### src/rtl/inc_counter_pkg.sv
// Shared definitions for the inc_counter block: FSM state encoding and default width.
`timescale 1ns/1ps
package inc_counter_pkg;

    localparam int DEF_DATAWIDTH = 8;

    typedef enum logic [1:0] {
        ST_IDLE = 2'd0,
        ST_RUN  = 2'd1,
        ST_DONE = 2'd2
    } state_e;

endpackage

### src/rtl/inc_counter_inc.sv
// INC: combinational +1, modulo 2^DATAWIDTH. Carry-out is intentionally not exposed;
// the counter detects wrap by comparing its operand against all-ones.
`timescale 1ns/1ps
module INC #(
    parameter int DATAWIDTH = 8
) (
    input  logic [DATAWIDTH-1:0] a_i,
    output logic [DATAWIDTH-1:0] y_o
);

    assign y_o = a_i + DATAWIDTH'(1);

endmodule

### src/rtl/inc_counter.sv
// inc_counter: loads init/limit on start, counts up on en until count==limit,
// then pulses done for one cycle. All outputs are registered.
`timescale 1ns/1ps
module inc_counter
    import inc_counter_pkg::*;
#(
    parameter int DATAWIDTH = DEF_DATAWIDTH
) (
    input  logic                 Clk,
    input  logic                 Rst,
    input  logic                 start,
    input  logic [DATAWIDTH-1:0] init,
    input  logic [DATAWIDTH-1:0] limit,
    input  logic                 en,
    input  logic                 abort,
    output logic [DATAWIDTH-1:0] count,
    output logic                 busy,
    output logic                 done,
    output logic                 wrap
);

    localparam logic [DATAWIDTH-1:0] ALL_ONES = '1;

    state_e               state_q, state_d;
    logic [DATAWIDTH-1:0] count_q, count_d;
    logic [DATAWIDTH-1:0] lim_q,   lim_d;
    logic                 wrap_q,  wrap_d;
    logic                 busy_q,  busy_d;
    logic                 done_q,  done_d;
    logic [DATAWIDTH-1:0] count_inc;

    INC #(.DATAWIDTH(DATAWIDTH)) u_inc (
        .a_i (count_q),
        .y_o (count_inc)
    );

    // Next-state and registered-output decode; abort beats terminal beats en in RUN.
    always_comb begin
        state_d = state_q;
        count_d = count_q;
        lim_d   = lim_q;
        wrap_d  = wrap_q;
        case (state_q)
            ST_IDLE: begin
                if (start) begin
                    count_d = init;
                    lim_d   = limit;
                    wrap_d  = 1'b0;
                    state_d = ST_RUN;
                end
            end
            ST_RUN: begin
                if (abort) begin
                    state_d = ST_IDLE;
                end else if (count_q == lim_q) begin
                    state_d = ST_DONE;
                end else if (en) begin
                    count_d = count_inc;
                    if (count_q == ALL_ONES) wrap_d = 1'b1;
                end
            end
            ST_DONE: state_d = ST_IDLE;
            default: state_d = ST_IDLE;
        endcase
        // busy/done are registered copies of the next state so they line up with it.
        busy_d = (state_d == ST_RUN);
        done_d = (state_d == ST_DONE);
    end

    // State and datapath registers with synchronous active-low reset.
    always_ff @(posedge Clk) begin
        if (!Rst) begin
            state_q <= ST_IDLE;
            count_q <= '0;
            lim_q   <= '0;
            wrap_q  <= 1'b0;
            busy_q  <= 1'b0;
            done_q  <= 1'b0;
        end else begin
            state_q <= state_d;
            count_q <= count_d;
            lim_q   <= lim_d;
            wrap_q  <= wrap_d;
            busy_q  <= busy_d;
            done_q  <= done_d;
        end
    end

    assign count = count_q;
    assign busy  = busy_q;
    assign done  = done_q;
    assign wrap  = wrap_q;

endmodule

### config.mk
export PLATFORM = asap7
export DESIGN_NAME = inc_counter
export DESIGN_NICKNAME = d
export VERILOG_FILES = /design/src/rtl/inc_counter_pkg.sv /design/src/rtl/inc_counter_inc.sv /design/src/rtl/inc_counter.sv
export SDC_FILE = /design/constraint.sdc
export NUM_CORES = 1
export LEC_CHECK = 0
export BUFFER_PORTS_ARGS = -buffer_cell BUFx2_ASAP7_75t_R
export CORE_MARGIN = 1
export CORE_UTILIZATION = 45
export CORNER = BC
export CTS_BUF_LIST = BUFx4_ASAP7_75t_R BUFx8_ASAP7_75t_R
export DETAILED_ROUTE_END_ITERATION = 10
export PLACE_DENSITY_LB_ADDON = 0.12
export SETUP_SLACK_MARGIN = 30.0
export SLEW_MARGIN = 40
export SYNTH_ARGS = -nofsm -noshare
export SYNTH_HDL_FRONTEND = slang
export SYNTH_SLANG_ARGS = --single-unit
### constraint.sdc
# times in ps, capacitances in fF
create_clock -name Clk -period 450 [get_ports Clk]
set_input_delay 67.5 -clock Clk [delete_from_list [all_inputs] [get_ports Clk]]
set_output_delay 67.5 -clock Clk [all_outputs]
set_load 1 [all_outputs]
==> flow_metrics.tcl, run 1 <==
set metrics [dict create \
    status "completed" \
    ant_nets 0 \
    grt_pass1_vias 1271 \
    hold_class "reg2reg" \
    wl_um 348 \
    overflow 0 \
    drcViolationCount 0 \
    crit_path_end_kind "flop" \
    r2r_end "count[6]$_SDFFE_PN0P_" \
    synth_largest_area_cell "DFFHQNx1" \
    ir_worst_vdd_uv 2140 \
    crit_family "compound AO/OA/AOI/OAI gates" \
    postSynthAreaPerCell_um2 0.131 \
    hp-start "wrap$_SDFFE_PN0P_" \
    max_slew_margin 0.612 \
    cp_slowest_cell "OR3x1" \
    vias_per_cell 6.54 \
    power.total_mw 0.164 \
    synthDistinctLibCells 30 \
    ys_ff_latch 19 \
    crit_chain "INVx3 -> OR3x1 -> AOI221x1 -> OA21x2 -> AO32x1" \
    synth_area_leaders "DFFHQNx1 (33%), OA211x2 (7.0%), NAND2x1 (6.8%)" \
    slew_viol_final 0 \
    cts_max_path_buffers 2 \
    clock-sinks 19 \
    dp_hpwl_um 269 \
    drv_cap 0 \
    area_growth_pct 20.6 \
    ctsRootBufferMaster "BUFx4" \
    numCtsBuffers 3 \
    cts.reportedPaths.clkPinSlew_ps 17 \
    die_w_um 8.07 \
    die_height_um 8.07 \
    crit_buf_inv 1 \
    place.gp.congestion 0.506 \
    postCtsSetupBuffers 0 \
    start_util 0.462 \
    synth_nets 148 \
    design_area_um2 20.0 \
    port_buffers 31 \
    post-route-min-period_ps 233 \
    placed_cell_area_um2 19.6 \
    initialDrtViolationCount 17 \
    cp.required_ps 483 \
    fmax_mhz 4300 \
    cts_max_level 1 \
    crit_start "state_q[1]$_SDFF_PN0_" \
    nets 179 \
    diodes 0 \
    synth_top_cell_area_share 0.334 \
    m2Wirelength_um 128 \
    synth_seq_area_share 0.334 \
    wl_m4_um 40 \
    holdPathEnd "wrap$_SDFFE_PN0P_" \
    cp_max_fo 20 \
    grt_pass1_wl_um 577 \
    num_rows 22 \
    vias 1315 \
    setup_tns_ps 0 \
    finClkSkew_ps 1.57 \
    die_area_um2 65.2 \
    r2r-start "state_q[1]$_SDFF_PN0_" \
    clkLatencyLatePin_ps 39 \
    drt_first_pass_iters 3 \
    syn_area_um2 16.6 \
    drive_above_1_share 0.395 \
    rsz0062_at_grt "false" \
    rr_worst_depth 5 \
    power.density_nw_per_um2 8190 \
    timing.final.crit_share 0.517 \
    yosysWarnings 1 \
    setup_violations 0 \
    n_fill_cell 197 \
    route.m3.wl_um 161 \
    fp.coreArea_um2 35.9 \
    wire_per_inst_um 1.73 \
    crit_arrival_ps 265 \
    cts_tree "built" \
    whs_ps 41.2 \
    synth_cells 127 \
    critPathKind "reg2reg" \
    io_pins 32 \
    slowest_delay_ps 65 \
    p_leak_nw 11.3 \
    cts_hold_buffers 0 \
    tightest_slew_ps 124 \
    grt_usage 0.0691 \
    start_kind "flop" \
    holdPathStages 1 \
    rrSetupSlack_ps 217 \
    hold_violations 0 \
    grt_max_degree 21 \
    post_cts_resized 0 \
]
-- flip-flops by register name (all words and copies together) (netlist names) --
| name | cells |
|---|---|
| count | 8 |
| lim_q | 8 |
| state_q | 2 |
| wrap | 1 |
-- placed cells by master (no fill, tap or decap), drive strengths merged --
cell	instances
OR3	10
OR4	4
AND4	5
BUF	35
AND3	2
AO22	1
OAI22	1
XNOR2	8
AOI211	2
INV	18
NAND2	13
OA21	1
DFFHQN	19
AOI221	3
AO21	4
OR5	1
AOI21	2
AND5	1
OR2	2
OA211	10
AND2	5
NOR2	4
AO31	1
OAI21	1
AO32	4
-- metrics by stage --
stage	utilization	worst slack, ps	cells
4_1_cts	0.558	218	201
6_report	0.558	217	201
5_1_grt	0.558	209	201
2_1_floorplan	-	257	127
3_5_place_dp	0.546	193	197
3_3_place_gp	0.546	196	197
-- area by class of cell --
type	count	area, um^2	area share
clock buffer	4	0.408	0.0204
timing repair buffer	31	2.26	0.113
multi-input combinational	85	9.71	0.485
sequential	19	5.54	0.277
inverter	18	0.831	0.0415
tap	44	1.28	0.0640
-- cells in the mapped netlist, drive strengths merged --
library cell and instances:
OR2 2, OAI22 1, OR4 4, AND5 1
BUF 5, AO32 4, OR3 10, INV 18
AO22 1, AND3 2, AO21 4, OAI21 1
DFFHQN 19, AND2 5, AOI21 2, NAND2 13
NOR2 4, AND4 5, OA21 1, OR5 1
OA211 10, AOI221 3, AO31 1, XNOR2 8
AOI211 2
-- power breakdown --
group	switching (mW)	internal, mW	leakage [nW]	total [mW]
clock	0.0209	0.0213	0.304	0.0422
sequential	0.00660	0.0703	3.07	0.0769
combinational	0.0209	0.0241	7.93	0.0450
-- logic make-up after synthesis --
group / Yosys count / share of synthesized area
AND/OR/NAND/NOR: 47 / 0.270
XOR/XNOR: 8 / 0.0799
flip-flops: 19 / 0.334
buffers and inverters: 23 / 0.0817
AO/OA/AOI/OAI: 30 / 0.235
-- worst max-delay path by stage --
stage / depth (start not counted) / end / slack [ps]
4_1_cts: 5 / count[6]$_SDFFE_PN0P_ / 218
6_report: 5 / count[6]$_SDFFE_PN0P_ / 217
3_3_place_gp: 6 / count[5]$_SDFFE_PN0P_ / 196
3_5_place_dp: 6 / count[6]$_SDFFE_PN0P_ / 193
5_1_grt: 5 / count[5]$_SDFFE_PN0P_ / 209
2_1_floorplan: 6 / count[7]$_SDFFE_PN0P_ / 257
-- routing by layer --
metal  GRT usage  part of all wire  up-vias
M1             -                 -      507
M2         0.151              0.37      685
M3         0.132              0.46      101
M4        0.0233              0.11       22
M5        0.0324             0.049        0
M6             0                 0        0
M7             0                 0        -
-- worst register-to-register path, delay by kind of cell (launching register included) --
family | cells | stage delay, ps
AOI/OAI and AO/OA | 3 | 93
buffers and inverters | 1 | 12
DFF | 1 | 56
and+or+nand+nor | 1 | 65
Note: power is estimated with default switching activity, not from simulation.
==> inputs of run 2 (changes only) <==
==> constraint.sdc (replaced) <==
# times in ps, capacitances in fF
create_clock -name Clk -period 190 [get_ports Clk]
set_input_delay 28.5 -clock Clk [delete_from_list [all_inputs] [get_ports Clk]]
set_output_delay 28.5 -clock Clk [all_outputs]
set_load 1 [all_outputs]
==> run 2 against run 1 <==
  * Critical endpoint is now count[1]$_SDFFE_PN0P_
  * Largest cell class unchanged
  * Final area up 16%
  * Final cell count rose by 14%
  * Count of clock-buffer cells in the layout decreased by 1
  * Die area unchanged
  * First-iteration DRC count rose by 59%
  * Hold slack worse by 34 ps
  * Core utilization grew 8.7 points
  * Setup slack worse by 200 ps
  * Sequential power up 130%
==> flow_metrics.tcl, run 2 (synthesis gave the netlist of run 1 again) <==
set metrics [dict create \
    overflow 0 \
    ant_nets 0 \
    diodes 0 \
    clock-sinks 19 \
    hold_class "in2reg" \
    cp_max_fo 4 \
    die_area_um2 65.2 \
    grt_pass1_wl_um 633 \
    cts_max_path_buffers 2 \
    post-route-min-period_ps 173 \
    start_kind "flop" \
    setup_violations 0 \
    drt_first_pass_iters 2 \
    cts_hold_buffers 0 \
    die_height_um 8.07 \
    crit_arrival_ps 205 \
    pre_cts_ws_ps 8.16 \
    route.m3.wl_um 200 \
    ctsRootBufferMaster "BUFx4" \
    cts.reportedPaths.clkPinSlew_ps 18 \
    whs_ps 7.16 \
    fmax_mhz 5800 \
    wire_per_inst_um 1.72 \
    port_buffers 31 \
    crit_path_end_kind "flop" \
    fp.coreArea_um2 35.9 \
    status "completed" \
    setup_ws_ps 17.5 \
    die_w_um 8.07 \
    final_common_cell "BUFx2" \
    cp.required_ps 222 \
    io_pins 32 \
    max_slew_margin 0.858 \
    p_leak_nw 15.3 \
    start_util 0.462 \
    crit_start "lim_q[7]$_SDFFE_PN0P_" \
    initialDrtViolationCount 27 \
    drcViolationCount 0 \
    m2Wirelength_um 140 \
    rsz0062_at_grt "true" \
    numCtsBuffers 3 \
    slew_viol_final 0 \
    grt_pass1_vias 1393 \
    rr_worst_depth 6 \
    crit_path_end "count[1]$_SDFFE_PN0P_" \
    area_growth_pct 39.5 \
    vias 1417 \
    timing.final.crit_share 0.908 \
    num_rows 22 \
    grt_max_degree 14 \
    final_cell_mix "BUFx2 (30), BUFx3 (22), DFFHQNx1 (15)" \
    rrSetupSlack_ps 17 \
    power.density_nw_per_um2 18300 \
    drive_above_1_share 0.546 \
    wl_um 393 \
    tightest_slew_ps 45.5 \
    grt_usage 0.0766 \
    r2r-start "lim_q[7]$_SDFFE_PN0P_" \
    drv_cap 0 \
    clkLatencyLatePin_ps 39 \
    cts_tree "built" \
    r2r_end "count[1]$_SDFFE_PN0P_" \
    dp_hpwl_um 299 \
    vias_per_cell 6.19 \
    nets 207 \
    hold_violations 0 \
    setup_tns_ps 0 \
    place.gp.congestion 0.520 \
    critPathKind "reg2reg" \
    finClkSkew_ps 2.01 \
    cts_max_level 1 \
    wl_m4_um 35 \
    ir_worst_vdd_uv 5140 \
    power.total_mw 0.424 \
]
run 2: layer usage:
metal  GRT usage  share of wire  up-vias
M4        0.0195          0.089       23
M5        0.0291          0.046        0
M3         0.164           0.51       91
M7             0              0        -
M1             -              -      564
M6             0              0        0
M2         0.159           0.36      739
run 2: what timing repair did:
item	in CTS	in global routing
gates resized for setup	13	6
pin swaps	13	1
setup buffers	11	5
endpoints found under the setup margin	19	12
run 2: worst min-delay path by stage:
stage                      startpoint                     to  slack [ps]  cells after the start
finish                       limit[5]  lim_q[5]$_SDFFE_PN0P_           7                      2
floorplan                       abort  state_q[1]$_SDFF_PN0_          34                      2
global route                 limit[6]  lim_q[6]$_SDFFE_PN0P_           7                      2
global placement    wrap$_SDFFE_PN0P_      wrap$_SDFFE_PN0P_          40                      1
detailed placement  wrap$_SDFFE_PN0P_      wrap$_SDFFE_PN0P_          40                      1
CTS                          limit[1]  lim_q[1]$_SDFFE_PN0P_           7                      2
run 2: power breakdown:
group / switching (mW) / internal [mW] / total (mW)
Combinational: 0.0645 / 0.0847 / 0.149
Clock: 0.0548 / 0.0414 / 0.0962
Sequential: 0.0112 / 0.167 / 0.179
Total: 0.130 / 0.293 / 0.424
run 2: critical path: stages, from the launching register on:
cell,delay (ps)
DFFHQNx1,44
XNOR2x2,23
AND4x1,26
AOI221x1,24
BUFx3,22
NAND2x1,7
AO32x1,18
run 2: per-stage QoR:
step | area (um^2) | cells | util
after floorplan | 17.0 | 127 | -
after global placement | 20.8 | 209 | 0.578
after detailed placement | 20.8 | 209 | 0.578
after CTS | 22.5 | 224 | 0.627
after global routing | 23.2 | 229 | 0.645
final | 23.2 | 229 | 0.645
run 2: final cells by class:
cell class                      instances  area (um^2)
Multi-Input combinational cell         85         9.84
Sequential cell                        19         5.60
Timing Repair Buffer                   59         5.13
Clock buffer                            3        0.306
Fill cell                             208         12.8
Clock inverter                          1       0.0875
Inverter                               18        0.919
Tap cell                               44         1.28
==> inputs of run 3 (changes only) <==
==> constraint.sdc (replaced) <==
# times in ps, capacitances in fF
create_clock -name Clk -period 139 [get_ports Clk]
set_input_delay 20.85 -clock Clk [delete_from_list [all_inputs] [get_ports Clk]]
set_output_delay 20.85 -clock Clk [all_outputs]
set_load 1 [all_outputs]
==> run 3 against run 2 <==
  * The run now ends with negative setup slack unresolved
  * Sequential share of layout area is 3.8 points lower
  * Flip-flop and latch count stayed put
  * First-iteration DRC count is 30% lower
  * Final area is 18% higher
  * Final cell count is 17% higher
  * Global-route usage is 0.47 points higher
  * Total power is 53% higher
  * Critical path depth stayed put
  * Register-to-register slack worse by 51 ps
  * Clock power is 36% higher
  * Via count is 14% higher
  * Critical endpoint unchanged
==> flow_metrics.tcl, run 3 (synthesis gave the netlist of run 1 again) <==
set metrics [dict create \
    status "finished, violations left" \
    violations "negative setup slack" \
    m2Wirelength_um 158 \
    cp_max_fo 4 \
    die_area_um2 65.2 \
    hold_class "in2reg" \
    crit_buf_inv 1 \
    crit_chain "XNOR2x1 -> AND4x1 -> AOI221x1 -> BUFx3 -> NAND2x1 -> AO32x1" \
    combPwrFrac 0.423 \
    p_leak_nw 19.8 \
    slowest_delay_ps 49 \
    cp.required_ps 173 \
    timing.final.crit_share 1.24 \
    post-route-min-period_ps 173 \
    port_buffers 31 \
    finClkSkew_ps 1.70 \
    place.gp.congestion 0.516 \
    io_pins 32 \
    die_height_um 8.07 \
    p_sw_mw 0.197 \
    setup_tns_ps -530 \
    cts_max_path_buffers 2 \
    area_growth_pct 65.1 \
    fmax_mhz 5790 \
    clock-sinks 19 \
    die_w_um 8.07 \
    crit_family "flip-flops" \
    crit_path_end_kind "flop" \
    power.density_nw_per_um2 23700 \
    grt_usage 0.0813 \
    wl_um 427 \
    slew_viol_final 0 \
    route.m3.wl_um 210 \
    grt_max_degree 14 \
    power.total_mw 0.649 \
    numCtsBuffers 3 \
    fp.coreArea_um2 35.9 \
    drv_cap 0 \
    start_util 0.462 \
    clkLatencyLatePin_ps 39 \
    critPathKind "reg2reg" \
    diodes 0 \
    p_int_mw 0.452 \
    dp_hpwl_um 313 \
    rsz0062_at_grt "true" \
    cts_tree "built" \
    n_fill_cell 173 \
    wire_per_inst_um 1.59 \
    tightest_slew_ps 38.4 \
    vias 1611 \
    pwr-share-seq 0.375 \
    clock_power_share 0.202 \
    initialDrtViolationCount 19 \
    swShare 0.303 \
    cts.reportedPaths.clkPinSlew_ps 18 \
    overflow 0 \
    nets 246 \
    final_cell_mix "BUFx3 (53), BUFx2 (28), DFFHQNx1 (16), BUFx6f (16)" \
    drcViolationCount 0 \
    vias_per_cell 6.01 \
    wl_m4_um 41 \
    max_slew_margin 0.880 \
    drt_first_pass_iters 2 \
    setup_ws_ps -33.8 \
    hold_violations 0 \
    cp_slowest_cell "DFFHQNx2" \
    grt_pass1_wl_um 671 \
    cts_max_level 1 \
    drive_above_1_share 0.643 \
    num_rows 22 \
    grt_pass1_vias 1546 \
    ir_worst_vdd_uv 6570 \
    start_kind "flop" \
    setup_violations 29 \
    final_common_cell "BUFx3" \
    ant_nets 0 \
    ctsRootBufferMaster "BUFx4" \
    crit_arrival_ps 206 \
]
## run 3: cell count changes in the layout (fill, tap and decap cells not counted)
cell	before	now
INVx3	1	4
DFFHQNx2	4	3
NAND2x2	2	3
AND2x4	0	2
NAND2x1	11	10
BUFx3	22	53
BUFx2	30	28
BUFx6f	7	16
INVx1	12	8
AND2x2	5	4
DFFHQNx1	15	16
INVx4	2	3
## run 3: repair_timing
action,4_1_cts,5_1_grt
pin swaps,14,10
gates cloned,1,1
setup buffers,16,4
hold endpoints to repair,5,2
gates resized for setup,37,13
endpoints found under the setup margin,30,30
hold buffers,5,2
## run 3: power groups by stage
stage          combinational, mW  clock [mW]  sequential, mW
6_report                   0.274       0.131           0.243
3_5_place_dp               0.207           0           0.250
5_1_grt                    0.283       0.136           0.244
4_1_cts                    0.254       0.130           0.243
3_3_place_gp               0.206           0           0.250
2_1_floorplan              0.123           0           0.254
## run 3: path summary, 6_finish.rpt
path                                            start               endpoint  slack, ps  cells after the start
worst min-delay path                         limit[0]  lim_q[0]$_SDFFE_PN0P_        0.6                      2
worst min register to register      wrap$_SDFFE_PN0P_      wrap$_SDFFE_PN0P_         51                      2
worst max-delay path            count[0]$_SDFFE_PN0P_  count[1]$_SDFFE_PN0P_        -34                      6
worst max register to register  count[0]$_SDFFE_PN0P_  count[1]$_SDFFE_PN0P_        -34                      6
## run 3: cell type report
| class | instances | area, um^2 | share of cell area |
|---|---|---|---|
| tap | 44 | 1.28 | 0.0468 |
| multi-input combinational | 86 | 10.1 | 0.368 |
| inverter | 18 | 1.05 | 0.0383 |
| timing repair buffer | 97 | 9.01 | 0.329 |
| clock buffer | 3 | 0.306 | 0.0112 |
| sequential | 19 | 5.58 | 0.204 |
| clock inverter | 1 | 0.0875 | 0.00319 |
## run 3: metrics by stage
| step | cells | util | hold slack, ps | cell area [um^2] | worst slack [ps] |
|---|---|---|---|---|---|
| finish | 268 | 0.763 | 0.592 | 27.4 | -33.8 |
| global route | 268 | 0.763 | 0.149 | 27.4 | -38.9 |
| CTS | 261 | 0.732 | 0.103 | 26.3 | -33.6 |
| detailed placement | 235 | 0.643 | 40.7 | 23.1 | -38.7 |
| global placement | 235 | 0.643 | 40.3 | 23.1 | -37.6 |
| floorplan | 127 | - | 28.7 | 17.0 | -37.9 |
## run 3: per-layer routing
metal  track usage  part of all wire
M2           0.172              0.37
M3           0.169              0.49
M4          0.0271             0.096
M5          0.0278             0.040
M6               0                 0
M7               0                 0
## run 3: worst reg2reg max path, stage by stage (launching register included)
cell	delay [ps]
DFFHQNx2	49
XNOR2x1	18
AND4x1	26
AOI221x1	26
BUFx3	22
NAND2x1	8
AO32x1	18
